===== src/rtl/mem_port_arbiter_if.sv =====
// Bundle of requester-side and memory-side signals around the shared memory port.
// slave = arbiter view, master = the surrounding fetch/load-store/memory environment.
interface mem_port_arbiter_if #(
    parameter int ADDR_WIDTH = 32,
    parameter int DATA_WIDTH = 32
);
    localparam int STRB_WIDTH = DATA_WIDTH / 8;

    logic                  i_req_valid;
    logic                  i_req_ready;
    logic [ADDR_WIDTH-1:0] i_req_addr;
    logic                  i_resp_valid;
    logic [DATA_WIDTH-1:0] i_resp_data;

    logic                  d_req_valid;
    logic                  d_req_ready;
    logic [ADDR_WIDTH-1:0] d_req_addr;
    logic                  d_req_we;
    logic [DATA_WIDTH-1:0] d_req_wdata;
    logic [STRB_WIDTH-1:0] d_req_wstrb;
    logic                  d_resp_valid;
    logic [DATA_WIDTH-1:0] d_resp_data;

    logic                  mem_en;
    logic                  mem_we;
    logic [ADDR_WIDTH-1:0] mem_addr;
    logic [DATA_WIDTH-1:0] mem_wdata;
    logic [STRB_WIDTH-1:0] mem_wstrb;
    logic [DATA_WIDTH-1:0] mem_rdata;

    modport slave (
        input  i_req_valid, i_req_addr,
        input  d_req_valid, d_req_addr, d_req_we, d_req_wdata, d_req_wstrb,
        input  mem_rdata,
        output i_req_ready, i_resp_valid, i_resp_data,
        output d_req_ready, d_resp_valid, d_resp_data,
        output mem_en, mem_we, mem_addr, mem_wdata, mem_wstrb
    );

    modport master (
        output i_req_valid, i_req_addr,
        output d_req_valid, d_req_addr, d_req_we, d_req_wdata, d_req_wstrb,
        output mem_rdata,
        input  i_req_ready, i_resp_valid, i_resp_data,
        input  d_req_ready, d_resp_valid, d_resp_data,
        input  mem_en, mem_we, mem_addr, mem_wdata, mem_wstrb
    );
endinterface


===== src/rtl/mem_port_arbiter.sv =====
// Two-requester arbiter for a single-port memory: one transaction at a time,
// load/store has priority, and a streak counter keeps fetch from starving.
module mem_port_arbiter #(
    parameter int ADDR_WIDTH   = 32,
    parameter int DATA_WIDTH   = 32,
    parameter int MEM_LATENCY  = 1,
    parameter int STARVE_LIMIT = 4
) (
    input  logic              clk,
    input  logic              rst_n,
    mem_port_arbiter_if.slave bus
);
    localparam int STRB_WIDTH = DATA_WIDTH / 8;
    localparam int CNT_W      = $clog2(MEM_LATENCY + 1);
    localparam int STK_W      = $clog2(STARVE_LIMIT + 1);

    localparam logic [1:0] ST_IDLE  = 2'd0;
    localparam logic [1:0] ST_ISSUE = 2'd1;
    localparam logic [1:0] ST_WAIT  = 2'd2;
    localparam logic [1:0] ST_RESP  = 2'd3;

    localparam logic [CNT_W-1:0] LAT_LOAD = CNT_W'(MEM_LATENCY);
    localparam logic [CNT_W-1:0] LAT_ONE  = CNT_W'(1);
    localparam logic [STK_W-1:0] STK_MAX  = STK_W'(STARVE_LIMIT);
    localparam logic [STK_W-1:0] STK_ONE  = STK_W'(1);

    logic [1:0]            r_state;
    logic [CNT_W-1:0]      r_lat_cnt;
    logic [STK_W-1:0]      r_streak;
    logic                  r_owner_d;
    logic                  r_we;

    logic                  r_mem_en;
    logic                  r_mem_we;
    logic [ADDR_WIDTH-1:0] r_mem_addr;
    logic [DATA_WIDTH-1:0] r_mem_wdata;
    logic [STRB_WIDTH-1:0] r_mem_wstrb;

    logic                  r_i_resp_valid;
    logic [DATA_WIDTH-1:0] r_i_resp_data;
    logic                  r_d_resp_valid;
    logic [DATA_WIDTH-1:0] r_d_resp_data;

    logic                  w_idle;
    logic                  w_grant_d;
    logic                  w_grant_i;
    logic                  w_accept_d;
    logic                  w_accept_i;
    logic                  w_capture;
    logic [DATA_WIDTH-1:0] w_capture_data;
    logic [STK_W-1:0]      w_streak_inc;
    logic [1:0]            w_state_next;
    logic [CNT_W-1:0]      w_lat_next;
    logic [STK_W-1:0]      w_streak_next;

    // D wins ties unless fetch has already lost STARVE_LIMIT times in a row.
    assign w_idle     = (r_state == ST_IDLE);
    assign w_grant_d  = bus.d_req_valid && (!bus.i_req_valid || (r_streak != STK_MAX));
    assign w_grant_i  = bus.i_req_valid && !w_grant_d;
    assign w_accept_d = w_idle && w_grant_d;
    assign w_accept_i = w_idle && w_grant_i;

    assign w_streak_inc = (r_streak == STK_MAX) ? STK_MAX : (r_streak + STK_ONE);

    assign w_capture      = (r_state == ST_WAIT) && (r_lat_cnt == LAT_ONE);
    assign w_capture_data = r_we ? '0 : bus.mem_rdata;

    // Readies are gated with rst_n so nothing is offered while reset is held.
    assign bus.i_req_ready = rst_n && w_accept_i;
    assign bus.d_req_ready = rst_n && w_accept_d;

    always_comb begin
        w_state_next  = r_state;
        w_lat_next    = r_lat_cnt;
        w_streak_next = r_streak;
        case (r_state)
            ST_IDLE: begin
                if (w_grant_d) begin
                    w_state_next  = ST_ISSUE;
                    w_streak_next = bus.i_req_valid ? w_streak_inc : '0;
                end else if (w_grant_i) begin
                    w_state_next  = ST_ISSUE;
                    w_streak_next = '0;
                end
            end
            ST_ISSUE: begin
                w_lat_next   = LAT_LOAD;
                w_state_next = ST_WAIT;
            end
            ST_WAIT: begin
                w_lat_next = r_lat_cnt - LAT_ONE;
                if (r_lat_cnt == LAT_ONE) begin
                    w_state_next = ST_RESP;
                end
            end
            ST_RESP: begin
                w_state_next = ST_IDLE;
            end
            default: begin
                w_state_next = ST_IDLE;
            end
        endcase
    end

    always_ff @(posedge clk or negedge rst_n) begin
        if (!rst_n) begin
            r_state   <= ST_IDLE;
            r_lat_cnt <= '0;
            r_streak  <= '0;
        end else begin
            r_state   <= w_state_next;
            r_lat_cnt <= w_lat_next;
            r_streak  <= w_streak_next;
        end
    end

    // mem_* is loaded on the accepting edge so the strobe lands in the ISSUE cycle.
    always_ff @(posedge clk or negedge rst_n) begin
        if (!rst_n) begin
            r_owner_d      <= 1'b0;
            r_we           <= 1'b0;
            r_mem_en       <= 1'b0;
            r_mem_we       <= 1'b0;
            r_mem_addr     <= '0;
            r_mem_wdata    <= '0;
            r_mem_wstrb    <= '0;
            r_i_resp_valid <= 1'b0;
            r_i_resp_data  <= '0;
            r_d_resp_valid <= 1'b0;
            r_d_resp_data  <= '0;
        end else begin
            r_mem_en <= w_accept_d || w_accept_i;
            r_mem_we <= w_accept_d && bus.d_req_we;

            if (w_accept_d) begin
                r_owner_d   <= 1'b1;
                r_we        <= bus.d_req_we;
                r_mem_addr  <= bus.d_req_addr;
                r_mem_wdata <= bus.d_req_wdata;
                r_mem_wstrb <= bus.d_req_wstrb;
            end else if (w_accept_i) begin
                r_owner_d   <= 1'b0;
                r_we        <= 1'b0;
                r_mem_addr  <= bus.i_req_addr;
                r_mem_wstrb <= '0;
            end

            r_i_resp_valid <= w_capture && !r_owner_d;
            r_d_resp_valid <= w_capture && r_owner_d;
            if (w_capture) begin
                if (r_owner_d) begin
                    r_d_resp_data <= w_capture_data;
                end else begin
                    r_i_resp_data <= w_capture_data;
                end
            end
        end
    end

    assign bus.mem_en       = r_mem_en;
    assign bus.mem_we       = r_mem_we;
    assign bus.mem_addr     = r_mem_addr;
    assign bus.mem_wdata    = r_mem_wdata;
    assign bus.mem_wstrb    = r_mem_wstrb;
    assign bus.i_resp_valid = r_i_resp_valid;
    assign bus.i_resp_data  = r_i_resp_data;
    assign bus.d_resp_valid = r_d_resp_valid;
    assign bus.d_resp_data  = r_d_resp_data;
endmodule


===== src/flat_wrapper.sv =====
// flat-port wrapper written by rule: the top's interface ports become plain ports
module mem_port_arbiter_flat 
#(
    parameter int ADDR_WIDTH   = 32,
    parameter int DATA_WIDTH   = 32,
    parameter int MEM_LATENCY  = 1,
    parameter int STARVE_LIMIT = 4
)
  (clk, rst_n, bus_i_req_valid, bus_i_req_addr, bus_d_req_valid, bus_d_req_addr, bus_d_req_we, bus_d_req_wdata, bus_d_req_wstrb, bus_mem_rdata, bus_i_req_ready, bus_i_resp_valid, bus_i_resp_data, bus_d_req_ready, bus_d_resp_valid, bus_d_resp_data, bus_mem_en, bus_mem_we, bus_mem_addr, bus_mem_wdata, bus_mem_wstrb);
  mem_port_arbiter_if #(.ADDR_WIDTH(ADDR_WIDTH), .DATA_WIDTH(DATA_WIDTH)) bus_i ();
  input  logic clk;
  input  logic rst_n;
  input wire logic [$bits(bus_i.i_req_valid)-1:0] bus_i_req_valid;
  input wire logic [$bits(bus_i.i_req_addr)-1:0] bus_i_req_addr;
  input wire logic [$bits(bus_i.d_req_valid)-1:0] bus_d_req_valid;
  input wire logic [$bits(bus_i.d_req_addr)-1:0] bus_d_req_addr;
  input wire logic [$bits(bus_i.d_req_we)-1:0] bus_d_req_we;
  input wire logic [$bits(bus_i.d_req_wdata)-1:0] bus_d_req_wdata;
  input wire logic [$bits(bus_i.d_req_wstrb)-1:0] bus_d_req_wstrb;
  input wire logic [$bits(bus_i.mem_rdata)-1:0] bus_mem_rdata;
  output wire logic [$bits(bus_i.i_req_ready)-1:0] bus_i_req_ready;
  output wire logic [$bits(bus_i.i_resp_valid)-1:0] bus_i_resp_valid;
  output wire logic [$bits(bus_i.i_resp_data)-1:0] bus_i_resp_data;
  output wire logic [$bits(bus_i.d_req_ready)-1:0] bus_d_req_ready;
  output wire logic [$bits(bus_i.d_resp_valid)-1:0] bus_d_resp_valid;
  output wire logic [$bits(bus_i.d_resp_data)-1:0] bus_d_resp_data;
  output wire logic [$bits(bus_i.mem_en)-1:0] bus_mem_en;
  output wire logic [$bits(bus_i.mem_we)-1:0] bus_mem_we;
  output wire logic [$bits(bus_i.mem_addr)-1:0] bus_mem_addr;
  output wire logic [$bits(bus_i.mem_wdata)-1:0] bus_mem_wdata;
  output wire logic [$bits(bus_i.mem_wstrb)-1:0] bus_mem_wstrb;
  assign bus_i.i_req_valid = bus_i_req_valid;
  assign bus_i.i_req_addr = bus_i_req_addr;
  assign bus_i.d_req_valid = bus_d_req_valid;
  assign bus_i.d_req_addr = bus_d_req_addr;
  assign bus_i.d_req_we = bus_d_req_we;
  assign bus_i.d_req_wdata = bus_d_req_wdata;
  assign bus_i.d_req_wstrb = bus_d_req_wstrb;
  assign bus_i.mem_rdata = bus_mem_rdata;
  assign bus_i_req_ready = bus_i.i_req_ready;
  assign bus_i_resp_valid = bus_i.i_resp_valid;
  assign bus_i_resp_data = bus_i.i_resp_data;
  assign bus_d_req_ready = bus_i.d_req_ready;
  assign bus_d_resp_valid = bus_i.d_resp_valid;
  assign bus_d_resp_data = bus_i.d_resp_data;
  assign bus_mem_en = bus_i.mem_en;
  assign bus_mem_we = bus_i.mem_we;
  assign bus_mem_addr = bus_i.mem_addr;
  assign bus_mem_wdata = bus_i.mem_wdata;
  assign bus_mem_wstrb = bus_i.mem_wstrb;
  mem_port_arbiter #(.ADDR_WIDTH(ADDR_WIDTH), .DATA_WIDTH(DATA_WIDTH), .MEM_LATENCY(MEM_LATENCY), .STARVE_LIMIT(STARVE_LIMIT)) u_core (.clk(clk), .rst_n(rst_n), .bus(bus_i));
endmodule

===== config.mk =====
export PLATFORM = asap7
export DESIGN_NAME = mem_port_arbiter_flat
export DESIGN_NICKNAME = d
export VERILOG_FILES = /design/src/rtl/mem_port_arbiter_if.sv /design/src/rtl/mem_port_arbiter.sv /design/src/flat_wrapper.sv
export SDC_FILE = /design/constraint.sdc
export NUM_CORES = 1
export LEC_CHECK = 0
export BUFFER_PORTS_ARGS = -buffer_cell BUFx2_ASAP7_75t_R
export CAP_MARGIN = 20
export CORE_MARGIN = 2
export CORE_UTILIZATION = 54
export CORNER = TC
export DETAILED_ROUTE_END_ITERATION = 6
export PLACE_DENSITY = 0.86
export SYNTH_ARGS = -nofsm -noshare
export SYNTH_HDL_FRONTEND = slang
export SYNTH_SLANG_ARGS = --single-unit

===== constraint.sdc =====
# times in ps, capacitances in fF
create_clock -name clk -period 460 [get_ports clk]
set_clock_uncertainty 10 [all_clocks]
set_input_delay 23 -clock clk [delete_from_list [all_inputs] [get_ports clk]]
set_output_delay 23 -clock clk [all_outputs]
set_load 5 [all_outputs]

==> results of run 1 <==
through the flow:
stage | util, % | instances
6_report | 89.1 | 1526
4_1_cts | 83.8 | 1402
2_1_floorplan | - | 802
3_3_place_gp | 70.9 | 1137
5_1_grt | 89.1 | 1526
3_5_place_dp | 70.9 | 1137
report_power, final:
| group | total (mW) | internal [mW] | switching, mW | leakage (nW) |
|---|---|---|---|---|
| clock network | 0.358 | 0.204 | 0.154 | 7.23 |
| registers | 0.671 | 0.591 | 0.0802 | 24.3 |
| logic | 1.24 | 0.520 | 0.725 | 83.9 |
| total | 2.27 | 1.31 | 0.959 | 115 |
cell type report:
| class | instances | area (um2) |
|---|---|---|
| Multi-Input combinational cell | 323 | 31.0 |
| Clock inverter | 7 | 0.583 |
| Clock buffer | 22 | 4.39 |
| Sequential cell | 144 | 54.6 |
| Tie cell | 144 | 6.30 |
| Inverter | 147 | 6.50 |
| Timing Repair Buffer | 643 | 47.2 |
| Tap cell | 96 | 2.80 |
| Fill cell | 557 | 18.8 |
sequential cells by signal, summed over array words and instances (netlist names):
| name | flops |
|---|---|
| u_core.bus.d_resp_data | 32 |
| u_core.bus.i_resp_data | 32 |
| u_core.bus.mem_addr | 32 |
| u_core.bus.mem_wdata | 32 |
| u_core.bus.mem_wstrb | 4 |
| u_core.r_streak | 3 |
| u_core.r_state | 2 |
| u_core.bus.d_resp_valid | 1 |
| u_core.bus.i_resp_valid | 1 |
| u_core.bus.mem_en | 1 |
| u_core.bus.mem_we | 1 |
| u_core.r_lat_cnt | 1 |
| u_core.r_owner_d | 1 |
| u_core.r_we | 1 |
routing by layer:
layer  vias up  GRT usage (%)  share of wire [%]
M5           2           5.04                6.1
M2        5324           23.5                 25
M7           -              0                  0
M4         250           7.44                 19
M3        1426           26.2                 50
M6           0              0                  0
M1        3500              -                  -
timing repair:
item | CTS | global route
setup buffers | 0 | 0
hold buffers | 236 | 124
endpoints found under the hold margin | 159 | 41
final timing paths:
path / from / end / slack [ps] / cells after the start
min reg2reg: u_core.bus.i_resp_data[3] / u_core.bus.i_resp_data[3] / 60 / 2
min in group clk: bus_mem_rdata[18] / u_core.bus.d_resp_data[18] / 2 / 5
max in group asynchronous: rst_n / u_core.bus.mem_wdata[16] / 362 / 4
min: rst_n / u_core.bus.i_resp_data[9] / -0.1 / 4
max reg2reg: u_core.r_state[1] / u_core.bus.mem_addr[11] / 89 / 6
max: u_core.r_state[1] / bus_d_req_ready / 69 / 4
logic make-up (layout without fill, tap and decap cells):
| family | after synthesis | in the layout | share of synthesized area, % |
|---|---|---|---|
| buf+inv | 191 | 819 | 11.3 |
| simple gates | 175 | 175 | 16.0 |
| other cells | 1 | 144 | 0.0453 |
| xor+xnor | 3 | 3 | 0.498 |
| compound gates | 145 | 145 | 15.6 |
| flops | 144 | 144 | 56.5 |
cells in the mapped netlist (all sizes together):
cell type | instances | area (um2)
AND4 | 2 | 0.204
AND2 | 37 | 3.30
OAI21 | 1 | 0.117
XOR2 | 3 | 0.481
NAND2 | 1 | 0.0875
AND3 | 67 | 5.86
NOR2 | 1 | 0.0875
OA21 | 1 | 0.102
AOI21 | 1 | 0.117
BUF | 44 | 4.37
AO32 | 3 | 0.350
AO22 | 4 | 0.525
DFFASRHQN | 144 | 54.6
OR4 | 2 | 0.233
AO31 | 1 | 0.233
OR3 | 65 | 5.69
OA211 | 32 | 3.73
TIEHI | 1 | 0.0437
INV | 147 | 6.50
OA31 | 1 | 0.219
AO21 | 101 | 9.70
critical path: stages, from the launching register on:
cell	delay [ps]
DFFASRHQNx1	88
AND3x1	38
OA31x2	77
AND2x2	38
BUFx2	29
==> impl_metrics.ini, run 1 <==
[yosys]
ys_seq_area_share_pct = 56.5
synth_area_um2 = 96.5
ys.warnings.count = 1
ys_types = 28
synth_area_per_cell_um2 = 0.146
synth.ff_latch_count = 144
syn_inst = 659

[timing]
relSlewSlack_pct = 32.1
finalSetupTns_ps = 0
setup_violations = 0
slew_viol_final = 0
rsz0062_at_grt = false
fin_ws_ps = 69.3
tightestPinTransition_ps = 217
post-route-min-period_ps = 391
fin_crit_sh_pct = 84.9
hold_viol = 2
whs_ps = -0.119
max_freq_ghz = 2.56

[worst_setup_path]
worstPathArrival_ps = 358
crit_path_max_fanout = 33
path_class = reg2out
critPathCaptureType = primary output
critical_path_required_ps = 427
cp-start-kind = flop

[die]
die_y_um = 17.4
core.rowCount = 48
dieArea_um2 = 302
ios = 275
die_w_um = 17.4
core_area_um2 = 172
start_util_pct = 56.1

[final_layout]
final_cell_mix = 633 x BUFx2, 144 x INVx1, 144 x DFFASRHQNx1, 144 x TIEHIx1, 67 x AND3x1
num_antenna_cells = 0
num-nets-final = 1557
area_growth_pct = 58.8
fin_area_um2 = 153
layout-drive-gt1-share_pct = 56.7
final_common_cell = BUFx2

[cts]
cts_made_buffers = 17
cts_buffer_depth = 2
htreeDepth = 4
clk_latency_ps = 84
clk_pin_slew_worst_paths_ps = 16
cts_resized = 0
cts-root-buf = BUFx4
cts_tree = done
cts.sinks = 144

[route]
route.m4.wl_um = 749
drt_iter0_markers = 414
wl_m3_um = 1950
first_pass_iters = 5
wl_m2_um = 958
vias = 10500
viasPerCell = 6.88
routedWlPerCell_um = 2.55
drc_errors = 0
antenna_left = 0
routed_wl_um = 3890

[power_and_ir_drop]
irDropWorstVdd_uv = 5020
power_density_nw_per_um2 = 14800
leakage_nw = 115
p_total_mw = 2.27

[hold_path]
hold_class = in2async

[grt]
grt_pass1_vias = 8735
grt_max_degree = 74
track_usage_pct = 12.7
grt_pass1_wl_um = 4850
grt_remaining_overflow = 0

[run_status]
failed_checks = hold timing
status = complete, but fails checks

[place]
numPortBuffers = 274
pre_cts_ws_ps = 128
place_area_um2 = 122
dpl.hpwl_um = 1950
place.gp.congestion = 0.577

[flow_run]
cap_violations = 0
Note: power is estimated with default switching activity, not from simulation.
==> run 2, diff against run 1 <==
--- a/config.mk
+++ b/config.mk
@@ -8,10 +8,10 @@
 export BUFFER_PORTS_ARGS = -buffer_cell BUFx2_ASAP7_75t_R
 export CAP_MARGIN = 20
 export CORE_MARGIN = 2
-export CORE_UTILIZATION = 54
+export CORE_UTILIZATION = 51
 export CORNER = TC
 export DETAILED_ROUTE_END_ITERATION = 6
-export PLACE_DENSITY = 0.86
+export PLACE_DENSITY = 0.82
 export SYNTH_ARGS = -nofsm -noshare
 export SYNTH_HDL_FRONTEND = slang
 export SYNTH_SLANG_ARGS = --single-unit
==> constraint.sdc (replaced) <==
# times in ps, capacitances in fF
create_clock -name clk -period 400 [get_ports clk]
set_clock_uncertainty 10 [all_clocks]
set_input_delay 20 -clock clk [delete_from_list [all_inputs] [get_ports clk]]
set_output_delay 20 -clock clk [all_outputs]
set_load 5 [all_outputs]
==> run 2 against run 1 <==
The run now ends clean. Largest cell class unchanged. Design area rose by 1.2%. Power rose by 14%. Clock power rose by 14%. Worst setup slack got worse by 26 ps. First-iteration DRC count fell by 4.8%. Sequential share of layout area fell by 0.41 points. Core utilization fell by 4.9 points.
==> impl_metrics.ini, run 2 (synthesis gave the netlist of run 1 again) <==
[run_status]
status = finished, final reports clean

[timing]
tightestPinTransition_ps = 193
max_freq_ghz = 2.80
finalSetupTns_ps = 0
fin_crit_sh_pct = 89.2
rsz0062_at_grt = false
setup_violations = 0
slew_viol_final = 0
post-route-min-period_ps = 357
hold_viol = 0
relSlewSlack_pct = 39.7

[route]
vias = 10200
routedWlPerCell_um = 2.31
drc_errors = 0
first_pass_iters = 4
drt_iter0_markers = 394
antenna_left = 0
routed_wl_um = 3590
viasPerCell = 6.59

[worst_setup_path]
cp-start-kind = flop
reg2regPathDepth = 6
worstPathArrival_ps = 327
critPathCaptureType = primary output
path_class = reg2out
critical_path_required_ps = 370
crit_path_max_fanout = 20

[cts]
cts.sinks = 144
htreeDepth = 4
ctsHoldBuffers = 236
clk_pin_slew_worst_paths_ps = 16
cts_resized = 0
cts_setup_buffers = 0
clk_latency_ps = 86
cts_made_buffers = 17
cts_tree = done
cts-root-buf = BUFx4
cts_buffer_depth = 2

[die]
dieArea_um2 = 315
core_area_um2 = 184
die_y_um = 17.8
ios = 275
start_util_pct = 52.3
core.rowCount = 50
die_w_um = 17.8

[final_layout]
finish.utilization_pct = 84.1
final_common_cell = BUFx2
multi_input_area_um2 = 31.0
num-nets-final = 1578
num-fill-cells = 648
instances_no_fill = 1554
area_growth_pct = 60.7
final_cell_mix = 654 x BUFx2, 144 x INVx1, 144 x DFFASRHQNx1, 144 x TIEHIx1, 67 x AND3x1
num_antenna_cells = 0
layout-drive-gt1-share_pct = 57.4
regArea_um2 = 54.6

[power_and_ir_drop]
leakage_nw = 117
irDropWorstVdd_uv = 5450
pwr-share-comb_pct = 54.8
power_density_nw_per_um2 = 16700
swShare_pct = 41.8
p_seq_share_pct = 29.4
p_int_mw = 1.51
p_switching_mw = 1.08
clockPowerShare_pct = 15.8

[grt]
grt_max_degree = 74
grt_pass1_wl_um = 4590
track_usage_pct = 11.4
grt_pass1_vias = 8355
grt_remaining_overflow = 0

[place]
numPortBuffers = 274
dpl.hpwl_um = 1930
dp_cells = 1142
place.gp.congestion = 0.578

[hold_path]
hold_class = in2reg
whs_path_depth = 5

[flow_run]
cap_violations = 0
[run 2: changes by cell type in the layout (fill, tap and decap cells not counted)]
cell / previous run / this run
INVx6: 0 / 2
BUFx2: 633 / 654
BUFx10: 21 / 18
INVx3: 6 / 5
BUFx3: 7 / 8
INVx4: 1 / 3
BUFx8: 0 / 2
[run 2: final cells by class]
cell class / count / share of cell area, %
clock buffers: 22 / 2.71
flip-flops and latches: 144 / 35.2
clock inverters: 10 / 0.592
repair buffers: 664 / 31.4
multi-input cells: 323 / 20.0
tie cells: 144 / 4.06
well taps: 100 / 1.88
inverters: 147 / 4.19
[run 2: per-stage QoR]
| stage | power [mW] | hold WS, ps | setup slack, ps | instance area, um2 |
|---|---|---|---|---|
| 3_5_place_dp | 1.98 | 33.2 | 80.0 | 122 |
| 2_1_floorplan | 1.71 | -11.2 | 136 | 103 |
| 5_1_grt | 2.66 | -0.829 | 32.2 | 155 |
| 6_report | 2.59 | 0.507 | 43.4 | 155 |
| 4_1_cts | 2.45 | -38.0 | 42.4 | 145 |
| 3_3_place_gp | 1.97 | 33.2 | 84.0 | 122 |
[run 2: layer usage]
| metal | track usage [%] | routed length (um) | part of all wire (%) |
|---|---|---|---|
| M4 | 7.09 | 608 | 17 |
| M6 | 0 | 0 | 0 |
| M5 | 4.60 | 196 | 5.5 |
| M7 | 0 | 0 | 0 |
| M3 | 22.3 | 1780 | 50 |
| M2 | 22.2 | 1010 | 28 |
[run 2: power groups by stage]
stage | clock network, mW | logic [mW] | registers (mW)
after global placement | 0 | 1.21 | 0.757
after global routing | 0.423 | 1.46 | 0.770
after CTS | 0.406 | 1.29 | 0.754
final | 0.409 | 1.42 | 0.763
after detailed placement | 0 | 1.22 | 0.762
after floorplan | 0 | 0.968 | 0.744
[run 2: path summary, 6_finish.rpt]
kind | startpoint | end | slack, ps
worst max-delay path | u_core.r_state[1] | bus_d_req_ready | 43
worst max register to register | u_core.r_state[1] | u_core.bus.mem_addr[29] | 43
worst min register to register | u_core.bus.d_resp_data[0] | u_core.bus.d_resp_data[0] | 60
min in group asynchronous | rst_n | u_core.bus.i_resp_data[11] | 8
max in group asynchronous | rst_n | u_core.bus.mem_wdata[2] | 313
worst min-delay path | bus_d_req_we | u_core.bus.mem_we | 0.5
[run 2: critical path, cell delays in order (launching register included)]
cell         delay [ps]
DFFASRHQNx1          85
AND3x1               35
OA31x2               57
AND2x2               33
BUFx2                27
==> run 3, diff against run 2 <==
--- a/config.mk
+++ b/config.mk
@@ -12,6 +12,7 @@
 export CORNER = TC
 export DETAILED_ROUTE_END_ITERATION = 6
 export PLACE_DENSITY = 0.82
+export REMOVE_ABC_BUFFERS = 1
 export SYNTH_ARGS = -nofsm -noshare
 export SYNTH_HDL_FRONTEND = slang
 export SYNTH_SLANG_ARGS = --single-unit
==> run 3 against run 2 <==
Sequential cell count unchanged. Design area about the same. Core utilization about the same. Register-to-register slack improved by 16 ps. Combinational power about the same. Critical endpoint unchanged. Sequential power decreased by 0.8%. Largest cell class unchanged. Via count decreased by 1.7%. First-iteration DRC count decreased by 20%. Global-route usage decreased by 0.14 points.
==> impl_metrics.ini, run 3 (synthesis gave the netlist of run 1 again) <==
[run_status]
status = finished, final reports clean

[worst_setup_path]
cp_cell_sequence = AND3x1, OA31x2, BUFx3, AND2x2, BUFx2
critPathTopFamily = flip-flops
cp-start-kind = flop
crit_slowest_cell = DFFASRHQNx1
crit_buf_inv = 2
worstPathArrival_ps = 338
path_class = reg2out
r2r_slack_ps = 60
critical_path_required_ps = 370
crit_path_max_fanout = 27
slowest_delay_ps = 86
critPathCaptureType = primary output

[power_and_ir_drop]
p_int_mw = 1.50
pwr-share-comb_pct = 55.2
power_density_nw_per_um2 = 16600
p_switching_mw = 1.08
leakage_nw = 117
clockPowerShare_pct = 15.5
p_total_mw = 2.58
swShare_pct = 41.8
irDropWorstVdd_uv = 5060
p_seq_share_pct = 29.4

[cts]
cts_resized = 0
clk_latency_ps = 84
cts_tree = done
cts_buffer_depth = 2
ctsHoldBuffers = 238
clk_pin_slew_worst_paths_ps = 16
cts_made_buffers = 17
htreeDepth = 4
cts.sinks = 144
cts-root-buf = BUFx4
cts_setup_buffers = 0

[final_layout]
num-fill-cells = 628
num-nets-final = 1580
num_antenna_cells = 0
final_cell_mix = 655 x BUFx2, 144 x INVx1, 144 x DFFASRHQNx1, 144 x TIEHIx1, 67 x AND3x1
area_growth_pct = 60.7
layout-drive-gt1-share_pct = 57.5
final_common_cell = BUFx2

[timing]
setup_violations = 0
max_freq_ghz = 2.72
tightestPinTransition_ps = 201
hold_viol = 0
finalSetupTns_ps = 0
relSlewSlack_pct = 37.2
slew_viol_final = 0
fin_crit_sh_pct = 92.0
post-route-min-period_ps = 368
rsz0062_at_grt = false

[place]
numPortBuffers = 274
place.gp.congestion = 0.569
dpl.hpwl_um = 1920

[die]
dieArea_um2 = 315
start_util_pct = 52.3
die_y_um = 17.8
die_w_um = 17.8
core.rowCount = 50
ios = 275
core_area_um2 = 184

[route]
first_pass_iters = 4
drc_errors = 0
drt_iter0_markers = 317
viasPerCell = 6.47
routed_wl_um = 3480
antenna_left = 0
vias = 10100
routedWlPerCell_um = 2.24

[grt]
track_usage_pct = 11.2
grt_pass1_wl_um = 4570
grt_pass1_vias = 8404
grt_remaining_overflow = 0
grt_max_degree = 69

[flow_run]
cap_violations = 0

[hold_path]
hold_class = in2reg
run 3: metal layers:
metal  part of all wire, %  routed length, um  track usage [%]
M7                       0                  0                0
M6                       0                  0                0
M5                     5.3                184             3.82
M4                      18                634             7.77
M3                      49               1710             22.0
M2                      27                949             21.8
run 3: stage by stage:
step	cells	instance area, um2	setup WS [ps]	utilization (%)	hold slack [ps]
global route	1556	155	19.4	84.1	3.54
finish	1556	155	31.8	84.1	7.30
global placement	1143	122	106	66.3	33.5
detailed placement	1143	122	104	66.3	33.6
CTS	1413	145	32.8	78.5	-37.7
floorplan	758	98.4	-101	-	-11.2
run 3: power by group through the flow:
stage / Combinational (mW) / Sequential, mW / Clock (mW)
2_1_floorplan: 0.877 / 0.765 / 0
3_3_place_gp: 1.22 / 0.752 / 0
3_5_place_dp: 1.23 / 0.756 / 0
4_1_cts: 1.30 / 0.748 / 0.398
5_1_grt: 1.47 / 0.764 / 0.413
6_report: 1.42 / 0.757 / 0.399
run 3: path summary, 6_finish.rpt:
kind                                                 from                   endpoint  cells past startpoint
worst max-delay path                    u_core.r_state[1]            bus_d_req_ready                      5
worst min register to register  u_core.bus.i_resp_data[4]  u_core.bus.i_resp_data[4]                      2
worst min-delay path                   bus_i_req_addr[19]    u_core.bus.mem_addr[19]                      5
max in group asynchronous                           rst_n  u_core.bus.d_resp_data[0]                      4
min in group asynchronous                           rst_n   u_core.bus.mem_wdata[18]                      4
worst max register to register          u_core.r_state[0]     u_core.bus.mem_addr[7]                      6
run 3: cell type report:
cell class | count | area (um2) | area share, %
Clock buffer | 21 | 4.02 | 2.59
Clock inverter | 11 | 0.962 | 0.620
Inverter | 147 | 6.50 | 4.19
Multi-Input combinational cell | 323 | 31.0 | 20.0
Sequential cell | 144 | 54.6 | 35.2
Tap cell | 100 | 2.92 | 1.88
Tie cell | 144 | 6.30 | 4.06
Timing Repair Buffer | 666 | 48.8 | 31.5
run 3: tightest hold or removal path, stage by stage:
cell,delay (ps)
BUFx2,13
BUFx2,15
OR3x1,12
OA211x2,21
BUFx2,17
